`src/rtl/mul_seq_pkg.sv`:
```
// rtl/mul_seq_pkg.sv - shared constants and state encoding for the sequential multiplier
//
// Purpose: state encoding, operand width and iteration count shared by
//          mul_seq32 and bk_adder32.
// Ports:   none (package).
package mul_seq_pkg;

   localparam int XLEN      = 32;
   localparam int MUL_ITERS = 32;

   localparam logic [2:0] ST_IDLE   = 3'd0;
   localparam logic [2:0] ST_ABS_A  = 3'd1;
   localparam logic [2:0] ST_ABS_B  = 3'd2;
   localparam logic [2:0] ST_MUL    = 3'd3;
   localparam logic [2:0] ST_NEG_LO = 3'd4;
   localparam logic [2:0] ST_NEG_HI = 3'd5;
   localparam logic [2:0] ST_DONE   = 3'd6;

   typedef enum logic [2:0] {
      S_IDLE   = ST_IDLE,
      S_ABS_A  = ST_ABS_A,
      S_ABS_B  = ST_ABS_B,
      S_MUL    = ST_MUL,
      S_NEG_LO = ST_NEG_LO,
      S_NEG_HI = ST_NEG_HI,
      S_DONE   = ST_DONE
   } state_e;

endpackage

```
`src/rtl/bk_adder32.sv`:
```
// rtl/bk_adder32.sv - 32-bit Brent-Kung parallel-prefix adder with carry in/out
//
// Purpose: purely combinational a + b + cin.
// Ports:
//    a, b  in  32  addends
//    cin   in  1   carry in
//    sum   out 32  a + b + cin (low 32 bits)
//    cout  out 1   carry out of bit 31
module bk_adder32
   import mul_seq_pkg::*;
(
   input  logic [XLEN-1:0] a,
   input  logic [XLEN-1:0] b,
   input  logic            cin,
   output logic [XLEN-1:0] sum,
   output logic            cout
);

   // Up-sweep: node i (with i+1 a multiple of 2*d) absorbs the group ending at i-d.
   function automatic logic [2*XLEN-1:0] up_step(input logic [XLEN-1:0] g_in,
                                                  input logic [XLEN-1:0] p_in,
                                                  input int d);
      logic [XLEN-1:0] g_o;
      logic [XLEN-1:0] p_o;
      g_o = g_in;
      p_o = p_in;
      for (int i = 0; i < XLEN; i++) begin
         if (((i + 1) % (2 * d)) == 0) begin
            g_o[i] = g_in[i] | (p_in[i] & g_in[i - d]);
            p_o[i] = p_in[i] & p_in[i - d];
         end
      end
      return {g_o, p_o};
   endfunction

   // Down-sweep: fill in the prefixes the up-sweep skipped, halfway between tree nodes.
   function automatic logic [2*XLEN-1:0] down_step(input logic [XLEN-1:0] g_in,
                                                    input logic [XLEN-1:0] p_in,
                                                    input int d);
      logic [XLEN-1:0] g_o;
      logic [XLEN-1:0] p_o;
      g_o = g_in;
      p_o = p_in;
      for (int i = 0; i < XLEN; i++) begin
         if ((((i + 1) % (2 * d)) == d) && (i >= d)) begin
            g_o[i] = g_in[i] | (p_in[i] & g_in[i - d]);
            p_o[i] = p_in[i] & p_in[i - d];
         end
      end
      return {g_o, p_o};
   endfunction

   logic [XLEN-1:0] prop;
   logic [XLEN-1:0] g0, p0, g1, p1, g2, p2, g3, p3, g4, p4, g5, p5;
   logic [XLEN-1:0] g6, p6, g7, p7, g8, p8, g9, p9;

   always_comb begin
      prop = a ^ b;
      g0   = a & b;
      // Fold the carry-in into bit 0 so every group prefix already includes it.
      g0[0] = (a[0] & b[0]) | (prop[0] & cin);
      p0    = prop;
      {g1, p1} = up_step(g0, p0, 1);
      {g2, p2} = up_step(g1, p1, 2);
      {g3, p3} = up_step(g2, p2, 4);
      {g4, p4} = up_step(g3, p3, 8);
      {g5, p5} = up_step(g4, p4, 16);
      {g6, p6} = down_step(g5, p5, 8);
      {g7, p7} = down_step(g6, p6, 4);
      {g8, p8} = down_step(g7, p7, 2);
      {g9, p9} = down_step(g8, p8, 1);
      sum  = prop ^ {g9[XLEN-2:0], cin};
      cout = g9[XLEN-1];
   end

endmodule

```
`src/rtl/mul_seq32.sv`:
```
// rtl/mul_seq32.sv - sequential 32x32->64 shift-add multiplier sharing one adder
//
// Purpose: MUL/MULH-class product with fixed latency (32 cycles unsigned,
//          36 cycles signed), one operation in flight.
// Ports:
//    clk        in  1   rising-edge clock
//    rst_n      in  1   asynchronous active-low reset
//    in_valid   in  1   operands valid
//    in_ready   out 1   high only in IDLE
//    op_a       in  32  multiplicand
//    op_b       in  32  multiplier
//    op_signed  in  1   1 = two's-complement operands
//    out_valid  out 1   high only in DONE
//    out_ready  in  1   consumer accepts result
//    result     out 64  product {hi, lo}
//    busy       out 1   high outside IDLE
module mul_seq32 #(
   parameter int XLEN  = 32,
   parameter int CNT_W = 6
) (
   input  logic              clk,
   input  logic              rst_n,
   input  logic              in_valid,
   output logic              in_ready,
   input  logic [XLEN-1:0]   op_a,
   input  logic [XLEN-1:0]   op_b,
   input  logic              op_signed,
   output logic              out_valid,
   input  logic              out_ready,
   output logic [2*XLEN-1:0] result,
   output logic              busy
);

   import mul_seq_pkg::*;

   state_e            state_q, state_d;
   logic [CNT_W-1:0]  cnt_q, cnt_d;
   logic [XLEN-1:0]   mcand_q, mcand_d;
   logic [XLEN-1:0]   mplr_q, mplr_d;     // multiplier, becomes the low product word
   logic [XLEN-1:0]   acc_hi_q, acc_hi_d; // high product word
   logic              signed_q, signed_d;
   logic              neg_q, neg_d;
   logic              carry_q, carry_d;   // carry from low-word negation into high word

   logic [XLEN-1:0]   add_a, add_b, add_sum;
   logic              add_cin, add_cout;

   bk_adder32 u_add (
      .a    (add_a),
      .b    (add_b),
      .cin  (add_cin),
      .sum  (add_sum),
      .cout (add_cout)
   );

   always_ff @(posedge clk or negedge rst_n) begin
      if (!rst_n) begin
         state_q  <= S_IDLE;
         cnt_q    <= '0;
         mcand_q  <= '0;
         mplr_q   <= '0;
         acc_hi_q <= '0;
         signed_q <= 1'b0;
         neg_q    <= 1'b0;
         carry_q  <= 1'b0;
      end else begin
         state_q  <= state_d;
         cnt_q    <= cnt_d;
         mcand_q  <= mcand_d;
         mplr_q   <= mplr_d;
         acc_hi_q <= acc_hi_d;
         signed_q <= signed_d;
         neg_q    <= neg_d;
         carry_q  <= carry_d;
      end
   end

   always_comb begin
      state_d  = state_q;
      cnt_d    = cnt_q;
      mcand_d  = mcand_q;
      mplr_d   = mplr_q;
      acc_hi_d = acc_hi_q;
      signed_d = signed_q;
      neg_d    = neg_q;
      carry_d  = carry_q;
      add_a    = '0;
      add_b    = '0;
      add_cin  = 1'b0;

      case (state_q)
         S_IDLE: begin
            if (in_valid) begin
               mcand_d  = op_a;
               mplr_d   = op_b;
               signed_d = op_signed;
               neg_d    = op_signed & (op_a[XLEN-1] ^ op_b[XLEN-1]);
               acc_hi_d = '0;
               carry_d  = 1'b0;
               cnt_d    = '0;
               state_d  = op_signed ? S_ABS_A : S_MUL;
            end
         end
         // The operand sign bits are still intact in the registers here, so
         // no separate sign flops are needed.
         S_ABS_A: begin
            add_a   = mcand_q[XLEN-1] ? ~mcand_q : mcand_q;
            add_cin = mcand_q[XLEN-1];
            mcand_d = add_sum;
            state_d = S_ABS_B;
         end
         S_ABS_B: begin
            add_a   = mplr_q[XLEN-1] ? ~mplr_q : mplr_q;
            add_cin = mplr_q[XLEN-1];
            mplr_d  = add_sum;
            state_d = S_MUL;
         end
         S_MUL: begin
            add_a = acc_hi_q;
            add_b = mplr_q[0] ? mcand_q : '0;
            // Shift the 65-bit {cout, sum, mplr} right by one; retired
            // multiplier bits make room for low product bits.
            {acc_hi_d, mplr_d} = {add_cout, add_sum, mplr_q[XLEN-1:1]};
            if (cnt_q == CNT_W'(MUL_ITERS - 1)) begin
               cnt_d   = '0;
               state_d = signed_q ? S_NEG_LO : S_DONE;
            end else begin
               cnt_d = cnt_q + CNT_W'(1);
            end
         end
         S_NEG_LO: begin
            add_a   = neg_q ? ~mplr_q : mplr_q;
            add_cin = neg_q;
            mplr_d  = add_sum;
            carry_d = add_cout;
            state_d = S_NEG_HI;
         end
         S_NEG_HI: begin
            add_a    = neg_q ? ~acc_hi_q : acc_hi_q;
            add_cin  = neg_q & carry_q;
            acc_hi_d = add_sum;
            state_d  = S_DONE;
         end
         S_DONE: begin
            if (out_ready) begin
               state_d = S_IDLE;
            end
         end
         default: begin
            state_d = S_IDLE;
         end
      endcase
   end

   assign in_ready  = (state_q == S_IDLE);
   assign out_valid = (state_q == S_DONE);
   assign busy      = (state_q != S_IDLE);
   assign result    = {acc_hi_q, mplr_q};

endmodule
```
`config.mk`:
```
export PLATFORM = ihp-sg13g2
export DESIGN_NAME = mul_seq32
export DESIGN_NICKNAME = d
export VERILOG_FILES = /design/src/rtl/mul_seq_pkg.sv /design/src/rtl/bk_adder32.sv /design/src/rtl/mul_seq32.sv
export SDC_FILE = /design/constraint.sdc
export NUM_CORES = 1
export LEC_CHECK = 0
export ABC_AREA = 1
export BUFFER_PORTS_ARGS = -buffer_cell sg13g2_buf_2
export CAP_MARGIN = 0
export CORE_ASPECT_RATIO = 0.5
export CORE_MARGIN = 20
export CORE_UTILIZATION = 45
export CTS_CLUSTER_DIAMETER = 30
export CTS_CLUSTER_SIZE = 7
export DETAILED_ROUTE_END_ITERATION = 10
export PLACE_DENSITY = 0.68
export SYNTH_ARGS = -nofsm -noshare
export SYNTH_HDL_FRONTEND = slang
export SYNTH_SLANG_ARGS = --single-unit
```
`constraint.sdc`:
```
create_clock -name clk -period 4.86 [get_ports clk]
set_input_delay 0.243 -clock clk [delete_from_list [all_inputs] [get_ports clk]]
set_output_delay 0.243 -clock clk [all_outputs]
set_load 0.05 [all_outputs]
```
==> metrics.log, run 1 <==
[metrics] final clock period utilization by the worst path: about nine tenths
[metrics] worst-skew pair later-pin latency: about 300 ps
[metrics] top cells by area, synth: sg13g2_dfrbpq_1 (39%), sg13g2_nand2_1 (13%), sg13g2_a22oi_1 (7.3%)
[metrics] mapped cell area: approximately 0.013 sq mm
[metrics] horizontal die dimension: ~280 microns
[metrics] launch point of the worst reg-to-reg path: state_q[2]
[metrics] final setup vio count: 0
[metrics] num ports: between 100 and 150
[metrics] cell count after placement: roughly 1200
[metrics] post-placement cell area: ~0.015 sq mm
[metrics] kind of end point of the critical path: flip-flop
[metrics] Clk pin slew, worst setup/hold paths: around 30 ps
[metrics] skew final: roughly 5.7 ps
[metrics] WL Metal4: 1680 microns
[metrics] detailed-router iteration count before antenna repair: 5
[metrics] worst-case headroom to the max-slew limit: 84.8%
[metrics] synthesized-area fraction occupied by xor and xnor cells: between 7 and 8%
[metrics] number of slew-limit violations in the final report: 0
[metrics] Die Area: around 0.046 sq mm
[metrics] minimum clock period: approximately 4400 ps
[metrics] utilization after layout: 54.9%
[metrics] net total in the final layout: 1265
[metrics] # hold bufs at CTS: 0
[metrics] maximum clock frequency: about 0.23 GHz
[metrics] simple-gate area share of the yosys netlist: between 20% and 30%
[metrics] Distinct cells, synth: 29
[metrics] pins over their fanout limit: 1
[metrics] number of design rule violations left after detail routing: 0
[metrics] top cell type by total area after synthesis: sg13g2_dfrbpq_1
[metrics] post-route Metal2 wirelength: 18700 microns
[metrics] effective utilization at floorplan: between 40 and 50%
[metrics] Worst Hold Class: primary input to flip-flop
[metrics] Die Height: approximately 160 microns
[metrics] Compound-Gate Fraction of Synth Area: about 22%
[metrics] top-area cell type share of the netlist area: between 30% and 40%
[metrics] worst reg-to-reg setup slack: around 440 ps
[metrics] TritonCTS Sinks: 108
[metrics] cell row count: 31
[metrics] share of final-layout standard cells stronger than drive strength 1: between 15 and 20%
[metrics] hold endpoint: neg_q
[metrics] transition time at the pin with the least slew margin: 382 ps
[metrics] Post-CTS Setup Bufs: 0
[metrics] type of origin of the critical path: flip-flop
[metrics] start point of the worst hold path: op_signed
[metrics] status: complete, but fails checks
[metrics] count of nets left with antenna violations after detail routing: 0
[metrics] Overall Global Routing Usage: under 10%
[metrics] Max Cap Viol: 0
[metrics] sequential share of the synthesized area: around 39%
[metrics] Avg Cell Area, Syn: between 10 and 15 sq um
[metrics] maximum cell stage delay along the critical path: 250 ps
[metrics] Area growth syn-to-layout: 16.5%
[metrics] post-route design area: about 0.016 sq mm
[metrics] Reg-to-Reg End: mplr_q[31]
[metrics] highest-count cells in the layout ignoring fill and taps: sg13g2_nand2_1 (235), sg13g2_buf_2 (138), sg13g2_dfrbpq_1 (108)
[metrics] startpoint-to-endpoint class of the critical path: flip-flop to flip-flop
[metrics] IO buf count: 135
[metrics] violations in the final reports: max-fanout violations
[metrics] wire length of the first global-routing pass: around 54000 microns
[metrics] global route total overflow: 0
[metrics] endpoint arrival time on the critical path: 4590 ps
[metrics] CTS max path bufs: 2
[metrics] post-route non-filler standard cell count: about 1200
[metrics] synthesis warning total: 1
[metrics] DRC marker count from the first detailed-route iteration: between 400 and 500
[metrics] vias in the first global route: approximately 7900
[metrics] Total Negative Setup Slacks: 0 ps
[metrics] crit path max-delay cell type: sg13g2_dfrbpq_1
[metrics] area of the placeable core: about 0.029 sq mm
[metrics] mean number of vias per cell: 6.51
[metrics] TritonCTS Buffers: 17
[metrics] final weighted congestion of routability-driven global placement: ~0.51
[metrics] post-synthesis sequential element count: roughly 110
[metrics] Via Count: around 7800
[metrics] antenna diode count: 0
[metrics] most used cell along the critical path: sg13g2_nand2_2
[metrics] depth of the worst register-to-register path: between 50 and 60
[metrics] cell at the root of the clock tree: sg13g2_buf_8
[metrics] Routed WL per cell: between 20 and 30 microns
[metrics] post-DP HPWL: around 28000 microns
[metrics] routed length on Metal3: ~15000 microns
[metrics] number of H-tree levels: 4
[metrics] number of endpoints with negative hold slack in the final report: 0
[metrics] Synthesized Nets: 1075
[metrics] most common cell after layout, fill and taps aside: sg13g2_nand2_1
[metrics] tap cell count: 0
[metrics] prevailing post-synth register cell: sg13g2_dfrbpq_1
[metrics] combinational family with the most area after synthesis: simple AND/OR/NAND/NOR gates
[metrics] number of antenna violations at the first check in global routing: 0
[metrics] Max FO, Critical Path: 6
[metrics] instance count of the mapped netlist: about 1000
[metrics] pin count of the biggest net entering global routing: 17
[metrics] count of cells along the worst hold path: 3
[metrics] Critical Path RT: 5030 ps
[metrics] TritonCTS clock tree: done
[metrics] overall routed net length: between 30000 and 40000 microns
[metrics] fraction of synthesized area in multiplexers: less than 1%
==> what timing repair did <==
item                                    4_1_cts  5_1_grt
hold endpoints to repair                      0        0
resized for setup                             0        6
endpoints found under the setup margin        0        9
==> layout make-up <==
class / instances / area (sq um)
clock buffer: 17 / 749
inverter: 82 / 459
multi-input combinational: 749 / 7220
clock inverter: 4 / 21.8
sequential: 108 / 5290
fill: 1674 / 12900
timing repair buffer: 238 / 1980
==> kinds of logic (layout without fill, tap and decap cells) <==
family,Yosys count,in the layout
xor gates and xnor gates,69,69
buffers and inverters,149,341
muxes,1,1
DFF,108,108
and+or+nand+nor,402,402
AOI/OAI and AO/OA,277,277
==> metrics by stage <==
step / hold slack, ps / setup WS [ps]
2_1_floorplan: 246 / 1100
3_3_place_gp: 256 / 634
3_5_place_dp: 259 / 472
4_1_cts: 123 / 420
5_1_grt: 125 / -21.4
6_report: 141 / 441
==> Yosys cell counts (3+ instances only) <==
cell type / number
sg13g2_nand2b_1: 11
sg13g2_dfrbpq_1: 108
sg13g2_nor2_1: 51
sg13g2_inv_1: 79
sg13g2_a21oi_1: 64
sg13g2_and2_1: 4
sg13g2_buf_2: 7
sg13g2_xnor2_1: 19
sg13g2_a21o_1: 3
sg13g2_xor2_1: 50
sg13g2_nand2_1: 236
sg13g2_nand2_2: 35
sg13g2_nor2b_1: 11
sg13g2_a22oi_1: 91
sg13g2_o21ai_1: 65
sg13g2_a221oi_1: 52
sg13g2_buf_1: 57
sg13g2_nand3_1: 48
==> per-layer routing <==
metal	global-route usage, %	share of wire (%)	vias up
Metal1	-	-	3914
Metal3	15.2	42	240
Metal2	25.5	53	3636
Metal4	0.381	4.8	4
Metal5	0	0.048	-
==> flip-flops by register name, indices dropped and copies added (netlist names) <==
register,flops
acc_hi_q,32
carry_q,1
cnt_q,6
mcand_q,32
mplr_q,32
neg_q,1
signed_q,1
state_q,3
==> worst max-delay path by stage <==
| stage | start | end |
|---|---|---|
| finish | state_q[2] | mplr_q[31] |
| global route | state_q[2] | mplr_q[31] |
| CTS | state_q[2] | mplr_q[31] |
| detailed placement | state_q[2] | mplr_q[31] |
| global placement | state_q[0] | carry_q |
| floorplan | mplr_q[31] | mplr_q[31] |
==> worst max-delay path: cells and delay by family, from the launching register on <==
| family | cells | cell delay (ps) |
|---|---|---|
| AOI/OAI and AO/OA | 3 | 370 |
| xor gates and xnor gates | 1 | 110 |
| buffers and inverters | 2 | 230 |
| DFF | 1 | 250 |
| and+or+nand+nor | 49 | 3400 |
Power of run 1 is not shown: default switching activity piles up to over one toggle a cycle in this logic, so the estimate is an artifact.
==> run 2, diff against run 1 <==
--- a/config.mk
+++ b/config.mk
@@ -9,12 +9,12 @@
 export BUFFER_PORTS_ARGS = -buffer_cell sg13g2_buf_2
 export CAP_MARGIN = 0
 export CORE_ASPECT_RATIO = 0.5
-export CORE_MARGIN = 20
 export CORE_UTILIZATION = 45
 export CTS_CLUSTER_DIAMETER = 30
 export CTS_CLUSTER_SIZE = 7
 export DETAILED_ROUTE_END_ITERATION = 10
-export PLACE_DENSITY = 0.68
+export PLACE_DENSITY = 0.7
 export SYNTH_ARGS = -nofsm -noshare
 export SYNTH_HDL_FRONTEND = slang
+export SYNTH_HIERARCHICAL = 1
 export SYNTH_SLANG_ARGS = --single-unit
==> constraint.sdc (replaced) <==
create_clock -name clk -period 3.7 [get_ports clk]
set_input_delay 0.185 -clock clk [delete_from_list [all_inputs] [get_ports clk]]
set_output_delay 0.185 -clock clk [all_outputs]
set_load 0.05 [all_outputs]
==> run 2 against run 1 <==
Effect of this change:
- the flow finishes with violations (max-fanout violations, negative setup slack)
- count of clock-buffer cells in the layout up 11
- maximum frequency up 6.2%
- design area up 19%
- clock skew up 0.78 ps
==> metrics.log, run 2 <==
[metrics] Critical Path RT: 3870 ps (-1160 ps)
[metrics] antenna diode count: 0 (unchanged)
[metrics] Max FO, Critical Path: 5 (-1)
[metrics] most common cell in the synthesized netlist: sg13g2_nand2_1
[metrics] Avg Cell Area, Syn: 13.4 sq um (about the same)
[metrics] cell row count: 34 (+9.7%)
[metrics] fraction of synthesized area in multiplexers: 0.113% (-0.021 points)
[metrics] source of the critical timing path: state_q[1]
[metrics] CTS max path bufs: 2 (unchanged)
[metrics] vias in the first global route: 8806 (+11%)
[metrics] IO buf count: 135 (unchanged)
[metrics] top cell type by total area after synthesis: sg13g2_dfrbpq_1
[metrics] minimum clock period: 4160 ps (-258 ps)
[metrics] worst-skew pair later-pin latency: 300 ps (about the same)
[metrics] instance count of the mapped netlist: 1195 (+19%)
[metrics] transition time at the pin with the least slew margin: 358 ps (-23.8 ps)
[metrics] number of slew-limit violations in the final report: 0 (unchanged)
[metrics] pins over their fanout limit: 1 (unchanged)
[metrics] overall routed net length: 37900 microns (+7.9%)
[metrics] top cells by area, synth: sg13g2_dfrbpq_1 (33%), sg13g2_nand2_1 (9.9%), sg13g2_o21ai_1 (7.6%)
[metrics] capture point of the critical path: acc_hi_q[31]
[metrics] final worst-path setup slack: -461 ps (-902 ps)
[metrics] simple-gate area share of the yosys netlist: 33.2% (+9.4 points)
[metrics] effective utilization at floorplan: 46.9% (-0.28 points)
[metrics] Reg-to-Reg End: acc_hi_q[31]
[metrics] pin count of the biggest net entering global routing: 17 (unchanged)
[metrics] area of the placeable core: 0.0342 sq mm (+20%)
[metrics] post-DP HPWL: 29700 microns (+6.9%)
[metrics] count of nets left with antenna violations after detail routing: 0 (unchanged)
[metrics] status: complete, but fails checks
[metrics] detailed-router iteration count before antenna repair: 5 (unchanged)
[metrics] TritonCTS Buffers: 17 (unchanged)
[metrics] mapped cell area: 0.0160 sq mm (+19%)
[metrics] Routed WL per cell: 24.7 microns (-16%)
[metrics] horizontal die dimension: 302 microns (+6.0%)
[metrics] combinational family with the most area after synthesis: simple AND/OR/NAND/NOR gates
[metrics] maximum clock frequency: 0.240 GHz (+6.2%)
[metrics] violations in the final reports: max-fanout violations, negative setup slack
[metrics] depth of the worst register-to-register path: 51 (-7.3%)
[metrics] Max Cap Viol: 0 (unchanged)
[metrics] type of origin of the critical path: flip-flop
[metrics] post-route non-filler standard cell count: 1532 (+28%)
[metrics] Area growth syn-to-layout: 17.0%
[metrics] synthesized-area fraction occupied by xor and xnor cells: 6.60% (-0.82 points)
[metrics] synthesis warning total: 4 (+3)
[metrics] TritonCTS clock tree: done
[metrics] global route total overflow: 0 (unchanged)
[metrics] number of design rule violations left after detail routing: 0 (unchanged)
[metrics] prevailing post-synth register cell: sg13g2_dfrbpq_1
[metrics] launch point of the worst reg-to-reg path: state_q[1]
[metrics] worst reg-to-reg setup slack: -460 ps (-900 ps)
[metrics] maximum cell stage delay along the critical path: 210 ps (-40 ps)
[metrics] number of fill cells in the layout: 1996 (+19%)
[metrics] RSZ-0062 raised after global routing: yes
[metrics] registers with the highest flip-flop counts: acc_hi_q x32, mcand_q x32, mplr_q x32
[metrics] tap cell count: 0 (unchanged)
[metrics] wire length of the first global-routing pass: 58400 microns (+7.5%)
[metrics] Total Negative Setup Slacks: -8680 ps (-8680 ps)
[metrics] final setup vio count: 27 (+27)
[metrics] share of final-layout standard cells stronger than drive strength 1: 25.3% (+8.5 points)
[metrics] Overall Global Routing Usage: 9.55% (-0.40 points)
[metrics] skew final: 6.50 ps (+0.778 ps)
[metrics] num ports: 136 (unchanged)
[metrics] TritonCTS Sinks: 108 (unchanged)
[metrics] Die Area: 0.0509 sq mm (+10%)
[metrics] highest-count cells in the layout ignoring fill and taps: sg13g2_buf_1 (232), sg13g2_nand2_1 (205), sg13g2_buf_2 (157)
[metrics] cell at the root of the clock tree: sg13g2_buf_8
[metrics] top-area cell type share of the netlist area: 33.0% (-6.2 points)
[metrics] final clock period utilization by the worst path: 112% (+22 points)
[metrics] Die Height: 169 microns (+3.7%)
[metrics] cell count after placement: 1459 (+24%)
[metrics] worst-case headroom to the max-slew limit: 85.7% (+0.95 points)
[metrics] endpoint arrival time on the critical path: 4340 ps (-250 ps)
[metrics] net total in the final layout: 1588 (+26%)
[metrics] Worst Hold Class: primary input to flip-flop
[metrics] # hold bufs at CTS: 0 (unchanged)
[metrics] final weighted congestion of routability-driven global placement: 0.495 (-3.6%)
[metrics] DRC marker count from the first detailed-route iteration: 655 (+42%)
[metrics] most used cell along the critical path: sg13g2_nand3_1
[metrics] sequential share of the synthesized area: 33.0% (-6.2 points)
[metrics] number of antenna violations at the first check in global routing: 0 (unchanged)
[metrics] tightest hold margin: 90.7 ps (-50.1 ps)
[metrics] Distinct cells, synth: 30 (+3.4%)
[metrics] mean number of vias per cell: 5.92 (-9.0%)
[metrics] number of H-tree levels: 4 (unchanged)
[metrics] Synthesized Nets: 1264 (+18%)
[metrics] crit path max-delay cell type: sg13g2_dfrbpq_2
[metrics] Post-synth top cells: sg13g2_nand2_1 (218), sg13g2_o21ai_1 (135), sg13g2_dfrbpq_1 (108)
[metrics] startpoint-to-endpoint class of the critical path: flip-flop to flip-flop
[metrics] Via Count: 9071 (+16%)
[metrics] Clk pin slew, worst setup/hold paths: 30 ps (about the same)
[metrics] Compound-Gate Fraction of Synth Area: 16.8% (-5.2 points)
[metrics] kind of end point of the critical path: flip-flop
[metrics] post-synthesis sequential element count: 108 (unchanged)
[metrics] number of endpoints with negative hold slack in the final report: 0 (unchanged)
[metrics] most common cell after layout, fill and taps aside: sg13g2_buf_1
-- run 2: cell types whose count changed in the layout (fill, tap and decap cells not counted), sizes merged, moves of 15 or more --
cell	before	now
nor2	53	140
inv	86	62
nor2b	11	77
a221oi	52	1
nand2b	11	35
o21ai	65	135
a21oi	66	85
nand2	271	299
buf	255	407
nand3	48	63
a22oi	91	33
-- run 2: kinds of logic (layout without fill, tap and decap cells) --
kind of cell / count (synthesis) / after routing
AO/OA/AOI/OAI: 255 / 255
AND/OR/NAND/NOR: 626 / 626
XOR/XNOR: 73 / 73
buffers and inverters: 132 / 469
multiplexers: 1 / 1
flip-flops: 108 / 108
-- run 2: critical path: cells and delay by family (launching register included) --
family	cells	cell delay, ps
buffers and inverters	2	110
AOI/OAI and AO/OA	3	380
DFF	1	210
and+or+nand+nor	46	3330
-- run 2: cell type report --
type | instances | area, sq um | share of cell area (%)
Clock buffer | 28 | 829 | 4.42
Clock inverter | 4 | 21.8 | 0.116
Inverter | 58 | 374 | 1.99
Multi-Input combinational cell | 955 | 9190 | 49.0
Sequential cell | 108 | 5300 | 28.2
Timing Repair Buffer | 379 | 3050 | 16.3
-- run 2: timing repair --
action,in CTS,in global routing
pin swaps,3,28
gates resized for setup,4,31
setup endpoints to repair,23,35
gates cloned,0,0
setup buffers,1,68
-- run 2: how the worst min path moves through the flow --
stage                   start        to  cells past startpoint
global route        op_signed  signed_q                      3
finish              op_signed  signed_q                      3
floorplan            cnt_q[5]  cnt_q[5]                      2
CTS                 op_signed  signed_q                      3
detailed placement   cnt_q[5]  cnt_q[5]                      2
global placement     cnt_q[5]  cnt_q[5]                      2
-- run 2: through the flow --
stage	cell area, sq um	worst slack [ps]	utilization, %
2_1_floorplan	16100	-224	-
3_3_place_gp	17500	-184	51.1
3_5_place_dp	17500	-393	51.1
4_1_cts	18400	-383	53.7
5_1_grt	18800	-846	54.8
6_report	18800	-461	54.8
-- run 2: layer usage --
layer	wire length, microns	vias up	global-route usage (%)
Metal5	6	-	0
Metal4	2000	2	0.286
Metal3	15600	337	14.6
Metal2	20300	4120	24.3
Metal1	-	4612	-
Power of run 2 is left out for the same reason.
==> run 3, diff against run 2 <==
--- a/config.mk
+++ b/config.mk
@@ -5,7 +5,7 @@
 export SDC_FILE = /design/constraint.sdc
 export NUM_CORES = 1
 export LEC_CHECK = 0
-export ABC_AREA = 1
+export ABC_AREA = 0
 export BUFFER_PORTS_ARGS = -buffer_cell sg13g2_buf_2
 export CAP_MARGIN = 0
 export CORE_ASPECT_RATIO = 0.5
@@ -13,7 +13,7 @@
 export CTS_CLUSTER_DIAMETER = 30
 export CTS_CLUSTER_SIZE = 7
 export DETAILED_ROUTE_END_ITERATION = 10
-export PLACE_DENSITY = 0.7
+export PLACE_DENSITY = 0.69
 export SYNTH_ARGS = -nofsm -noshare
 export SYNTH_HDL_FRONTEND = slang
 export SYNTH_HIERARCHICAL = 1
==> run 3 against run 2 <==
Effect of this change:
- register-to-register slack improved by 770 ps
- worst setup slack better by 770 ps
- first-iteration DRC count up 6.6%
- the run ends with max-fanout violations unresolved
- wire length rose by 13%
- sequential share of layout area is 0.97 points lower
- global-route usage increased by 0.35 points
- critical path depth is 29 lower
- utilization shrank 3.7 points
- final cell count fell by 9.1%
- count of clock-buffer cells in the layout fell by 11
- largest cell class unchanged
- design area up 3.5%
==> metrics.log, run 3 <==
[metrics] status: complete, but fails checks
[metrics] violations in the final reports: max-fanout violations
[metrics] skew final: 19.1 ps (+12.6 ps)
[metrics] pins over their fanout limit: 1 (unchanged)
[metrics] TritonCTS clock tree: done
[metrics] worst-case headroom to the max-slew limit: 74.7% (-11 points)
[metrics] IO buf count: 135 (unchanged)
[metrics] CTS max path bufs: 2 (unchanged)
[metrics] vias in the first global route: 9374 (+6.5%)
[metrics] top-area cell type share of the netlist area: 30.2% (-2.8 points)
[metrics] post-route Metal2 wirelength: 22100 microns (+9.0%)
[metrics] worst reg-to-reg setup slack: 310 ps (+770 ps)
[metrics] number of H-tree levels: 4 (unchanged)
[metrics] Die Height: 175 microns (+3.6%)
[metrics] number of slew-limit violations in the final report: 0 (unchanged)
[metrics] endpoint arrival time on the critical path: 3490 ps (-850 ps)
[metrics] start point of the worst hold path: op_signed
[metrics] overall routed net length: 42600 microns (+13%)
[metrics] area of combinational cells with multiple inputs: 0.0104 sq mm (+13%)
[metrics] pin count of the biggest net entering global routing: 17 (unchanged)
[metrics] final setup vio count: 0 (-100%)
[metrics] final weighted congestion of routability-driven global placement: 0.463 (-6.3%)
[metrics] number of endpoints with negative hold slack in the final report: 0 (unchanged)
[metrics] cell at the root of the clock tree: sg13g2_buf_16
[metrics] tap cell count: 0 (unchanged)
[metrics] Avg Cell Area, Syn: 15.2 sq um (+13%)
[metrics] instance count of the mapped netlist: 1158 (-3.1%)
[metrics] Synthesized Nets: 1227 (-2.9%)
[metrics] Reg-to-Reg End: mplr_q[22]
[metrics] global route total overflow: 0 (unchanged)
[metrics] worst-skew pair later-pin latency: 230 ps (-70 ps)
[metrics] most common cell after layout, fill and taps aside: sg13g2_buf_2
[metrics] Routed WL per cell: 30.6 microns (+24%)
[metrics] footprint of the flip-flops and latches: 0.00529 sq mm (-0.10%)
[metrics] minimum clock period: 3390 ps (-767 ps)
[metrics] sequential share of the synthesized area: 30.2% (-2.8 points)
[metrics] # hold bufs at CTS: 0 (unchanged)
[metrics] net total in the final layout: 1459 (-8.1%)
[metrics] horizontal die dimension: 314 microns (+4.0%)
[metrics] antenna diode count: 0 (unchanged)
[metrics] depth of the worst register-to-register path: 22 (-57%)
[metrics] Clk pin slew, worst setup/hold paths: 30 ps (about the same)
[metrics] launch point of the worst reg-to-reg path: neg_q
[metrics] Critical Path RT: 3790 ps (-80 ps)
[metrics] most common cell in the synthesized netlist: sg13g2_dfrbpq_1
[metrics] mapped cell area: 0.0175 sq mm (+9.4%)
[metrics] utilization after layout: 51.2% (-3.7 points)
[metrics] routed length on Metal3: 18300 microns (+17%)
[metrics] kind of end point of the critical path: flip-flop
[metrics] num ports: 136 (unchanged)
[metrics] prevailing post-synth register cell: sg13g2_dfrbpq_1
[metrics] Overall Global Routing Usage: 9.91% (+0.35 points)
[metrics] final clock period utilization by the worst path: 91.7% (-21 points)
[metrics] detailed-router iteration count before antenna repair: 5 (unchanged)
[metrics] post-route design area: 0.0194 sq mm (+3.5%)
[metrics] type of origin of the critical path: flip-flop
[metrics] count of cells along the worst hold path: 3 (unchanged)
[metrics] synthesis warning total: 4 (unchanged)
[metrics] effective utilization at floorplan: 46.2% (-0.63 points)
[metrics] number of fill cells in the layout: 2218 (+11%)
[metrics] registers with the highest flip-flop counts: acc_hi_q x32, mcand_q x32, mplr_q x32
[metrics] Distinct cells, synth: 37 (+23%)
[metrics] post-placement cell area: 0.0183 sq mm (+4.7%)
[metrics] transition time at the pin with the least slew margin: 634 ps (+276 ps)
[metrics] count of nets left with antenna violations after detail routing: 0 (unchanged)
[metrics] share of final-layout standard cells stronger than drive strength 1: 18.8% (-6.5 points)
[metrics] Post-synth top cells: sg13g2_dfrbpq_1 (108), sg13g2_o21ai_1 (100), sg13g2_xor2_1 (95)
[metrics] maximum clock frequency: 0.295 GHz (+23%)
[metrics] top cell type by total area after synthesis: sg13g2_dfrbpq_1
[metrics] Max Cap Viol: 0 (unchanged)
[metrics] TritonCTS Buffers: 17 (unchanged)
[metrics] WL Metal4: 2220 microns (+11%)
[metrics] DRC marker count from the first detailed-route iteration: 698 (+6.6%)
[metrics] tightest hold margin: 143 ps (+52.4 ps)
[metrics] top cells by area, synth: sg13g2_dfrbpq_1 (30%), sg13g2_xor2_1 (7.9%), sg13g2_mux2_1 (7.7%)
[metrics] post-DP HPWL: 33700 microns (+13%)
[metrics] Max FO, Critical Path: 8 (+3)
[metrics] mean number of vias per cell: 6.85 (+16%)
[metrics] cell row count: 36 (+5.9%)
[metrics] number of design rule violations left after detail routing: 0 (unchanged)
[metrics] Die Area: 0.0549 sq mm (+7.8%)
[metrics] Via Count: 9531 (+5.1%)
[metrics] post-synthesis sequential element count: 108 (unchanged)
[metrics] hold endpoint: neg_q
[metrics] TritonCTS Sinks: 108 (unchanged)
[metrics] wire length of the first global-routing pass: 64900 microns (+11%)
[metrics] highest-count cells in the layout ignoring fill and taps: sg13g2_buf_2 (154), sg13g2_buf_1 (150), sg13g2_dfrbpq_1 (107)
[metrics] startpoint-to-endpoint class of the critical path: flip-flop to flip-flop
[metrics] area of the placeable core: 0.0380 sq mm (+11%)
[metrics] Area growth syn-to-layout: 10.6%
[metrics] Worst Hold Class: primary input to flip-flop
[metrics] number of antenna violations at the first check in global routing: 0 (unchanged)
==> run 3: worst max path at each step <==
stage               startpoint         end  slack [ps]  depth (start not counted)
floorplan           mplr_q[31]  mplr_q[31]         670                         21
global placement    state_q[2]  mplr_q[22]         350                         24
detailed placement  state_q[1]  mplr_q[23]         110                         22
CTS                 state_q[1]  mplr_q[23]          80                         22
global route        state_q[2]  mplr_q[30]          -7                         23
finish                   neg_q  mplr_q[22]         310                         22
==> run 3: cell families (layout without fill, tap and decap cells) <==
kind of cell	count (synthesis)	after routing	share of synthesized area, %
compound gates	326	326	20.9
xor+xnor	144	144	11.9
buf+inv	164	398	10.8
flops	108	108	30.2
mux	74	74	7.65
simple gates	342	342	18.6
==> run 3: layer usage <==
metal / global-route usage, % / part of all wire [%]
Metal4: 0.148 / 5.2
Metal3: 15.8 / 43
Metal5: 0 / 0.066
Metal2: 24.6 / 52
==> run 3: repair_timing <==
action | CTS | global route
resized for setup | 0 | 16
endpoints found under the setup margin | 0 | 28
hold endpoints to repair | 0 | 0
setup buffers | 0 | 32
==> run 3: worst max-delay path, stage by stage, from the launching register on <==
cell	delay (ps)
sg13g2_dfrbpq_1	220
sg13g2_buf_1	240
sg13g2_buf_1	250
sg13g2_xor2_1	150
sg13g2_a22oi_1	70
sg13g2_o21ai_1	140
sg13g2_xor2_1	220
sg13g2_nand3_1	180
sg13g2_nand3_1	100
sg13g2_nor2_1	50
sg13g2_o21ai_1	120
sg13g2_a221oi_1	90
sg13g2_buf_2	130
sg13g2_buf_1	120
sg13g2_a21oi_1	140
sg13g2_a21o_1	150
sg13g2_a21o_1	120
sg13g2_nand3_1	80
sg13g2_a21oi_1	120
sg13g2_xnor2_1	210
sg13g2_inv_1	80
sg13g2_a221oi_1	150
sg13g2_a21o_1	110
==> run 3: cell type report <==
class / instances / share of cell area, %
clock buffer: 17 / 3.97
clock inverter: 4 / 0.112
inverter: 67 / 1.91
multi-input combinational: 886 / 53.4
sequential: 108 / 27.3
timing repair buffer: 310 / 13.3
==> run 3: metrics by stage <==
stage                     setup slack, ps  std cells  setup TNS (ps)
final                                 305       1392               0
after global routing                -7.49       1392           -10.3
after CTS                            84.3       1360               0
after detailed placement              115       1339               0
after global placement                353       1339               0
after floorplan                       671       1158               0
Power of run 3 is left out for the same reason.
